$ cat src/rtl/modp_pkg.sv
// Shared constants and state encoding for the pseudo-Mersenne reducer.
package modp_pkg;

  localparam int W    = 255;
  localparam int C    = 19;
  localparam int IN_W = 2 * W;
  // 2^W - C written as (2^W - 1) - (C - 1) so it fits in W bits.
  localparam logic [W-1:0] P = {W{1'b1}} - W'(C - 1);

  typedef enum logic [2:0] {
    IDLE  = 3'd0,
    FOLD1 = 3'd1,
    FOLD2 = 3'd2,
    CSUB  = 3'd3,
    DONE  = 3'd4
  } redc_state_t;

endpackage

$ cat src/rtl/fold_c.sv
// Combinational pseudo-Mersenne fold: sum = lo + C*hi.
// C*hi is built by shift-add over the set bits of C (19h = 16h + 2h + h).
module fold_c #(
  parameter int W    = 255,
  parameter int C    = 19,
  parameter int HI_W = 255
) (
  input  logic [W-1:0]    lo,
  input  logic [HI_W-1:0] hi,
  output logic [HI_W+5:0] sum
);

  localparam logic [5:0] C_BITS = C[5:0];

  logic [HI_W+5:0] prod;

  // Shift-add multiply by the 6-bit constant, then add the low half.
  always_comb begin
    prod = '0;
    for (int i = 0; i < 6; i++) begin
      if (C_BITS[i]) prod = prod + ({6'b0, hi} << i);
    end
    sum = {{(HI_W + 6 - W){1'b0}}, lo} + prod;
  end

endmodule

$ cat src/rtl/reduce_modp_seq.sv
// Sequential reduction of a 2W-bit product modulo p = 2^W - C.
// Two registered folds bring the value below 2p, a final conditional
// subtract makes it canonical. One transaction in flight at a time.
//
//  state | meaning
//  IDLE  | waiting for in_valid, in_ready high
//  FOLD1 | r <= r_lo + C*r_hi (full W-bit upper half)
//  FOLD2 | r <= r_lo + C*r[W+5:W] (6-bit carry-out of FOLD1)
//  CSUB  | out_data <= r mod p via one conditional subtract
//  DONE  | out_valid held until out_ready
module reduce_modp_seq
  import modp_pkg::*;
#(
  parameter int W = modp_pkg::W,
  parameter int C = modp_pkg::C
) (
  input  logic           clk,
  input  logic           rst,
  input  logic           in_valid,
  output logic           in_ready,
  input  logic [2*W-1:0] in_data,
  output logic           out_valid,
  input  logic           out_ready,
  output logic [W-1:0]   out_data,
  output logic           busy
);

  localparam logic [W-1:0] P_MOD = {W{1'b1}} - W'(C - 1);

  redc_state_t state, state_n;

  logic [2*W-1:0] r;
  logic [W-1:0]   fold_hi;
  logic [W+5:0]   fold_sum;
  logic [W-1:0]   diff;
  logic           ge_p;

  assign in_ready = (state == IDLE);
  assign busy     = (state != IDLE);

  // FOLD1 folds the whole upper half; FOLD2 only the 6 bits it can leave behind.
  assign fold_hi = (state == FOLD1) ? r[2*W-1:W] : {{(W - 6){1'b0}}, r[W+5:W]};

  fold_c #(
    .W   (W),
    .C   (C),
    .HI_W(W)
  ) u_fold (
    .lo (r[W-1:0]),
    .hi (fold_hi),
    .sum(fold_sum)
  );

  // r < 2p here, so r - p fits in W bits and only the low half is needed.
  assign ge_p = (r >= {{W{1'b0}}, P_MOD});
  assign diff = r[W-1:0] - P_MOD;

  // State register.
  always_ff @(posedge clk or negedge rst) begin
    if (!rst) state <= IDLE;
    else      state <= state_n;
  end

  // Next-state logic: fixed three-step pipeline, then wait for the consumer.
  always_comb begin
    state_n = state;
    case (state)
      IDLE:    if (in_valid) state_n = FOLD1;
      FOLD1:   state_n = FOLD2;
      FOLD2:   state_n = CSUB;
      CSUB:    state_n = DONE;
      DONE:    if (out_ready) state_n = IDLE;
      default: state_n = IDLE;
    endcase
  end

  // Datapath: working register, output register and out_valid.
  always_ff @(posedge clk or negedge rst) begin
    if (!rst) begin
      r         <= '0;
      out_data  <= '0;
      out_valid <= 1'b0;
    end else begin
      case (state)
        IDLE: begin
          if (in_valid) r <= in_data;
        end
        FOLD1, FOLD2: begin
          r <= {{(W - 6){1'b0}}, fold_sum};
        end
        CSUB: begin
          out_data  <= ge_p ? diff : r[W-1:0];
          out_valid <= 1'b1;
        end
        DONE: begin
          if (out_ready) out_valid <= 1'b0;
        end
        default: ;
      endcase
    end
  end

endmodule
$ cat config.mk
export PLATFORM = ihp-sg13g2
export DESIGN_NAME = reduce_modp_seq
export DESIGN_NICKNAME = d
export VERILOG_FILES = /design/src/rtl/modp_pkg.sv /design/src/rtl/fold_c.sv /design/src/rtl/reduce_modp_seq.sv
export SDC_FILE = /design/constraint.sdc
export NUM_CORES = 2
export LEC_CHECK = 0
export ABC_AREA = 1
export BUFFER_PORTS_ARGS = -buffer_cell sg13g2_buf_2
export CORE_UTILIZATION = 45
export DETAILED_ROUTE_END_ITERATION = 16
export PLACE_DENSITY = 0.62
export SYNTH_ARGS = -nofsm -noshare
export SYNTH_HDL_FRONTEND = slang
export SYNTH_SLANG_ARGS = --single-unit
$ cat constraint.sdc
create_clock -name clk -period 9 [get_ports clk]
set_input_delay 0.9 -clock clk [delete_from_list [all_inputs] [get_ports clk]]
set_output_delay 0.9 -clock clk [all_outputs]
set_load 0.05 [all_outputs]
# After elaboration in Yosys (flattened, before gate mapping)

Cells that the tools add are included.

Bits of input ports: 514
Word-level logic and storage cells: 32
Register bits after elaboration: 769
Output and inout bits: 258

Reduce and logical (&&, ||, !) cells: 8
Mux-type cells: 9
Equality and inequality tests: 6
Order comparisons: 1
Add/subtract/negate cells: 4

Operators by type and width:

| operator                                                | count |
|---|---|
| one-hot mux 510 bit (2 select lines)                    | 1 |
| >= comparator 510 x 255 -> 1 bit, second input constant | 1 |
| 2-to-1 mux 255 bit                                      | 2 |
| 2-to-1 mux 510 bit                                      | 1 |
| adder 255 x 261 -> 261 bit                              | 1 |
| adder 261 x 259 -> 261 bit                              | 1 |
| adder 255 x 256 -> 257 bit                              | 1 |
| subtractor 255 bit, second input constant               | 1 |
| one-hot mux 3 bit (5 select lines)                      | 1 |
| equality test 3 x 2 -> 1 bit, second input constant     | 2 |
| 2-to-1 mux 3 bit                                        | 2 |
| AND reduction 2 bit                                     | 3 |
| != test 2 bit, second input constant                    | 2 |
| nonzero test 2 bit                                      | 2 |
| equality test 3 x 1 -> 1 bit, second input constant     | 1 |
| equality test 3 bit, second input constant              | 1 |
| zero test 3 bit                                         | 1 |
| nonzero test 3 bit                                      | 1 |
| one-hot mux 1 bit (2 select lines)                      | 1 |
| OR reduction 2 bit                                      | 1 |
| 2-to-1 mux 1 bit                                        | 1 |

# Longest topological paths before layout

Depth in word-level cells: 6
Mapped depth: 94
Gate-level depth less buffers: 90

# Cells and area by module

From an unflattened synthesis, not the netlist that was laid out.

Cells, all modules: 14528
Area total of the unflattened synthesis: 158026.8 µm²

By module, submodules not included:

| module          | area each (µm²) | sequential area each (µm²) | cells each | times used |
|---|---|---|---|---|
| fold_c          | 84529.1         | 0.0                        | 9371       | 1 |
| reduce_modp_seq | 73497.7         | 37672.4                    | 5157       | 1 |

# Worst setup path before layout

No wires, ideal clock.

Path type: register -> register
From: register state[0]
To: register r[248]
Path slack: 3.771 ns
Arrival time: 5.111 ns
Period minus slack after synthesis: 5.229 ns
Cell stages (with the launch flop): 88
Path through: dfrbpq_1 -> buf_16 -> inv_16 -> nor2_2 -> nand2_2 -> buf_8 -> nor2_2 -> buf_4 -> nand2_2 -> nand3_1 -> buf_8 -> nand2_1 -> xnor2_1 -> nand2_2 -> nor2_1 -> nor2b_2 -> nand2_2 -> nand2_2 -> [... 52 more ...] -> o21ai_1 -> xnor2_1 -> nand2b_1 -> buf_8 -> nand3_1 -> buf_8 -> o21ai_1 -> and2_1 -> nor3_1 -> nand2_2 -> nand2_2 -> nand2_2 -> nand2_2 -> nand2_1 -> nand2_2 -> nand3_1 -> nand2_2 -> nand2_2

Word-level cells in the longest chain between the ends: 6

Ends and longest elaborated chain:

| what                                 | RTL line                                     | source |
|---|---|---|
| from (decl)                          | reduce_modp_seq.sv:30                        | `redc_state_t state, state_n;` |
| from (signal assigned)               | reduce_modp_seq.sv:61                        | `else state <= state_n;` |
| equality test 3 x 1 -> 1 bit         | reduce_modp_seq.sv:42, reduce_modp_seq.sv:84 |  |
| 2-to-1 mux 255 bit                   | reduce_modp_seq.sv:42                        | `assign fold_hi = (state == FOLD1) ? r[2*W-1:W] : {{(W - 6){1'b0}}, r[W+5:W]};` |
| adder 255 x 256 -> 257 bit           | fold_c.sv:21                                 | `if (C_BITS[i]) prod = prod + ({6'b0, hi} << i);` |
| adder 261 x 259 -> 261 bit           | fold_c.sv:21                                 |  |
| adder 255 x 261 -> 261 bit           | fold_c.sv:23                                 | `sum = {{(HI_W + 6 - W){1'b0}}, lo} + prod;` |
| one-hot mux 510 bit (2 select lines) | reduce_modp_seq.sv:84                        | `case (state)` |
| to (signal assigned)                 | reduce_modp_seq.sv:86                        | `if (in_valid) r <= in_data;` |
| to (signal assigned)                 | reduce_modp_seq.sv:89                        | `r <= {{(W - 6){1'b0}}, fold_sum};` |
| to (decl)                            | reduce_modp_seq.sv:32                        | `logic [2*W-1:0] r;` |

Parallel ways exist; a longest one is shown, timed or not.
A chain may end at the register's enable or synchronous reset.

# Worst setup path after layout

From: register r[217]
To: register out_data[189]

Word-level cells in the longest chain between the ends: 2

Ends and longest elaborated chain:

| what                             | RTL line              | source |
|---|---|---|
| >= comparator 510 x 255 -> 1 bit | reduce_modp_seq.sv:55 | `assign ge_p = (r >= {{W{1'b0}}, P_MOD});` |
| 2-to-1 mux 255 bit               | reduce_modp_seq.sv:92 | `out_data <= ge_p ? diff : r[W-1:0];` |
| to (signal assigned)             | reduce_modp_seq.sv:92 |  |
| to (decl)                        | reduce_modp_seq.sv:24 | `output logic [W-1:0] out_data,` |

No other way between the ends.

==> impl_summary.txt <==
----------------------------------------------------
[Drt]
  Detailed Routing Iterations Pass 1 ... 5
  Antenna Nets Post-Route ... 0
  Number of vias after detailed routing ... 88900
  Initial detailed-routing violation count ... 6096
  Detailed-route DRC error count ... 0
  Per-cell via count in the routed design ... 6.02
  Wire per inst ... 29.5 µm
  Aggregate routed wire length ... 436 mm

[Timing]
  Worst Skew ... 20.0 ps
  Final setup fails ... 0
  Headroom to the max-slew limit ... 0.516
  Setup repair after global routing missed its margin ... false
  Slew at the pin closest to its max-slew limit ... 1210 ps
  Setup slack after layout ... 1320 ps
  Worst Hold Margin ... 293 ps
  Highest Clock Rate ... 130 MHz
  Total negative slack for setup checks ... 0 ps
  Number of pins with negative max-slew slack in the final report ... 0
  Shortest period the worst path allows ... 7680 ps
  Max-fanout violation count ... 1
  Share of the cycle needed by the critical path after routing ... 0.853
  Hold Fails Final Rpt ... 0

[Logic synthesis]
  Synth top area share ... 0.242
  Gate Count Post-Synth ... 14000
  Cell area after synthesis ... 156000 µm²
  Most frequent cells after synthesis ... inv_1, nor2_1, a21oi_1, nand2_1, o21ai_1
  Net Count, Synth ... 14500
  Sequential share of the synthesized area ... 0.242
  Primary FF master, synth ... dfrbpq_1
  Cell variety after synth ... 42
  Leading post-synthesis cells by cell area ... dfrbpq_1, a21oi_1, o21ai_1, nor2_1, inv_1
  Avg Cell Area, Syn ... 11.1 µm²
  Cell with the most instances after synthesis ... inv_1
  Library cell with the largest summed area after synthesis ... dfrbpq_1
  Number of flip-flops and latches in the synthesized netlist ... 769
  Number of warnings printed during yosys synthesis ... 1

[Setup path]
  Largest stage delay on the critical path ... 360 ps
  Worst setup path class ... flop to flop
  Arrival time at the worst endpoint ... 7940 ps
  Largest driver fanout on the critical path ... 6
  WP data required ... 9260 ps
  Most used cell along the critical path ... nor2_2
  Critical path's slowest cell ... nor4_1
  Critical path capture point type ... flop
  Type of element launching the critical path ... flop

[Run status]
  Run status ... finished, violations left
  Violated checks ... max-fanout violations

[CTS]
  Clock Tree Buf Depth ... 3
  CTS resizes ... 0
  Clock sink count ... 769
  Number of clock buffers inserted by TritonCTS ... 114
  Hold_buf cts ... 0
  CTS HTree Levels ... 4
  Clock transition at the registers of the reported paths ... 30 ps
  Worst-skew pair later-pin latency ... 410 ps
  CTS root buffer ... buf_16
  Post-CTS Setup Bufs ... 0
  TritonCTS clock tree ... done

[Die]
  Top-level port count ... 772
  Total number of tap cells ... 0
  Die Y ... 623 µm
  Width of the die ... 623 µm
  Full die area ... 388000 µm²
  Standard cell core area ... 344000 µm²
  Effective utilization at floorplan ... 0.452
  Std-Cell Rows ... 155

[Placement]
  Total half-perimeter wirelength after legalization and detailed placement ... 382 mm
  Final estimated routing congestion in global placement ... 0.568
  DP Worst Slack ... 1110 ps
  PortBufs ... 771
  Instance count after placement with tap cells included ... 14600

[Worst hold path]
  Worst min-delay path class ... flop to flop

[Global route]
  Remaining global-route overflow ... 0
  Largest net degree at the start of global routing ... 17
  Wire length of the first global-routing pass ... 628 mm
  Combined global-route utilization of all metal layers ... 0.140
  Vias in the first global route ... 86300
  Initial antenna violation count ... 37

[Finish]
  Layout area overhead ... 5.33%
  Fraction of final layout cells with drive strength greater than 1 ... 0.184
  Number of inserted filler cells in the final layout ... 22500
  Nets ... 15300
  Non-filler cells, final ... 14800

[Job]
  Max-Cap Viols ... 0

----------------------------------------------------
kinds of logic (layout without fill, tap and decap cells):
group | Yosys count | after routing | share of synthesized area
mux | 2 | 2 | 0.000233
buf+inv | 3062 | 3877 | 0.146
simple gates | 5842 | 5842 | 0.325
flops | 769 | 769 | 0.242
xor+xnor | 882 | 882 | 0.0823
compound gates | 3397 | 3397 | 0.204
other cells | 0 | 3 | 0
through the flow:
step / util / area (µm²)
after global routing: 0.476 / 164000
final: 0.476 / 164000
after CTS: 0.476 / 164000
after floorplan: - / 156000
after detailed placement: 0.459 / 158000
after global placement: 0.459 / 158000
layer usage:
layer   GRT usage  up-vias  routed length (µm)
Metal5   0.000383        -                 918
Metal4    0.00309       85               23200
Metal3      0.234     2496              198000
Metal2      0.333    40400              214000
Metal1          -    46000                   -
cell type report:
class                           count  area (µm²)  share of cell area
Clock inverter                      3        23.6            0.000144
Clock buffer                      129        5850              0.0357
Antenna cell                        3        16.3           0.0000997
Sequential cell                   769       37700               0.230
Inverter                         2423       14100              0.0859
Timing Repair Buffer             1322       11000              0.0673
Multi-Input combinational cell  10100       95200               0.581
flip-flops by register name (all words and copies together), names as in the netlist:
| register | flops |
|---|---|
| r | 510 |
| out_data | 255 |
| state | 3 |
| out_valid | 1 |
path summary, 6_finish.rpt:
check                              from             to  slack (ps)  cells after the start
max in group asynchronous           rst         r[301]        6190                      8
min reg2reg                out_data[13]   out_data[13]         290                      2
max reg2reg                      r[217]  out_data[189]        1320                     46
max                              r[217]  out_data[189]        1320                     46
min                        out_data[13]   out_data[13]         290                      2
min in group asynchronous           rst         r[187]         800                      1
layout by cell type (no fill, tap or decap), types with 61 or more instances in the layout:
cell type  synthesis  routed
xor2_1           223     223
inv_4             67      68
buf_16            39     129
nor2_1          1737    1737
nand2b_1         236     236
nand4_1           92      92
a21o_1           151     151
nand2_2          923     923
and2_1            73      73
nand3_1          344     344
nor3_1           118     118
nand2_1         1496    1496
dfrbpq_1         769     769
buf_2             66     775
nor2_2           397     397
nor2b_1          179     179
inv_1           2090    2091
buf_1            338     544
o21ai_1         1451    1451
nor4_1            70      70
a21oi_1         1711    1711
xnor2_1          659     659
nand2b_2          61      61
inv_2            264     265
worst max-delay path, delay by kind of cell, from the launching register on:
kind,cells,cell delay [ps]
AOI/OAI and AO/OA,2,200
buffers and inverters,6,520
DFF,1,190
and+or+nand+nor,38,6600
Power is not shown: default switching activity piles up to over one toggle a cycle in this logic, so the estimate is an artifact.
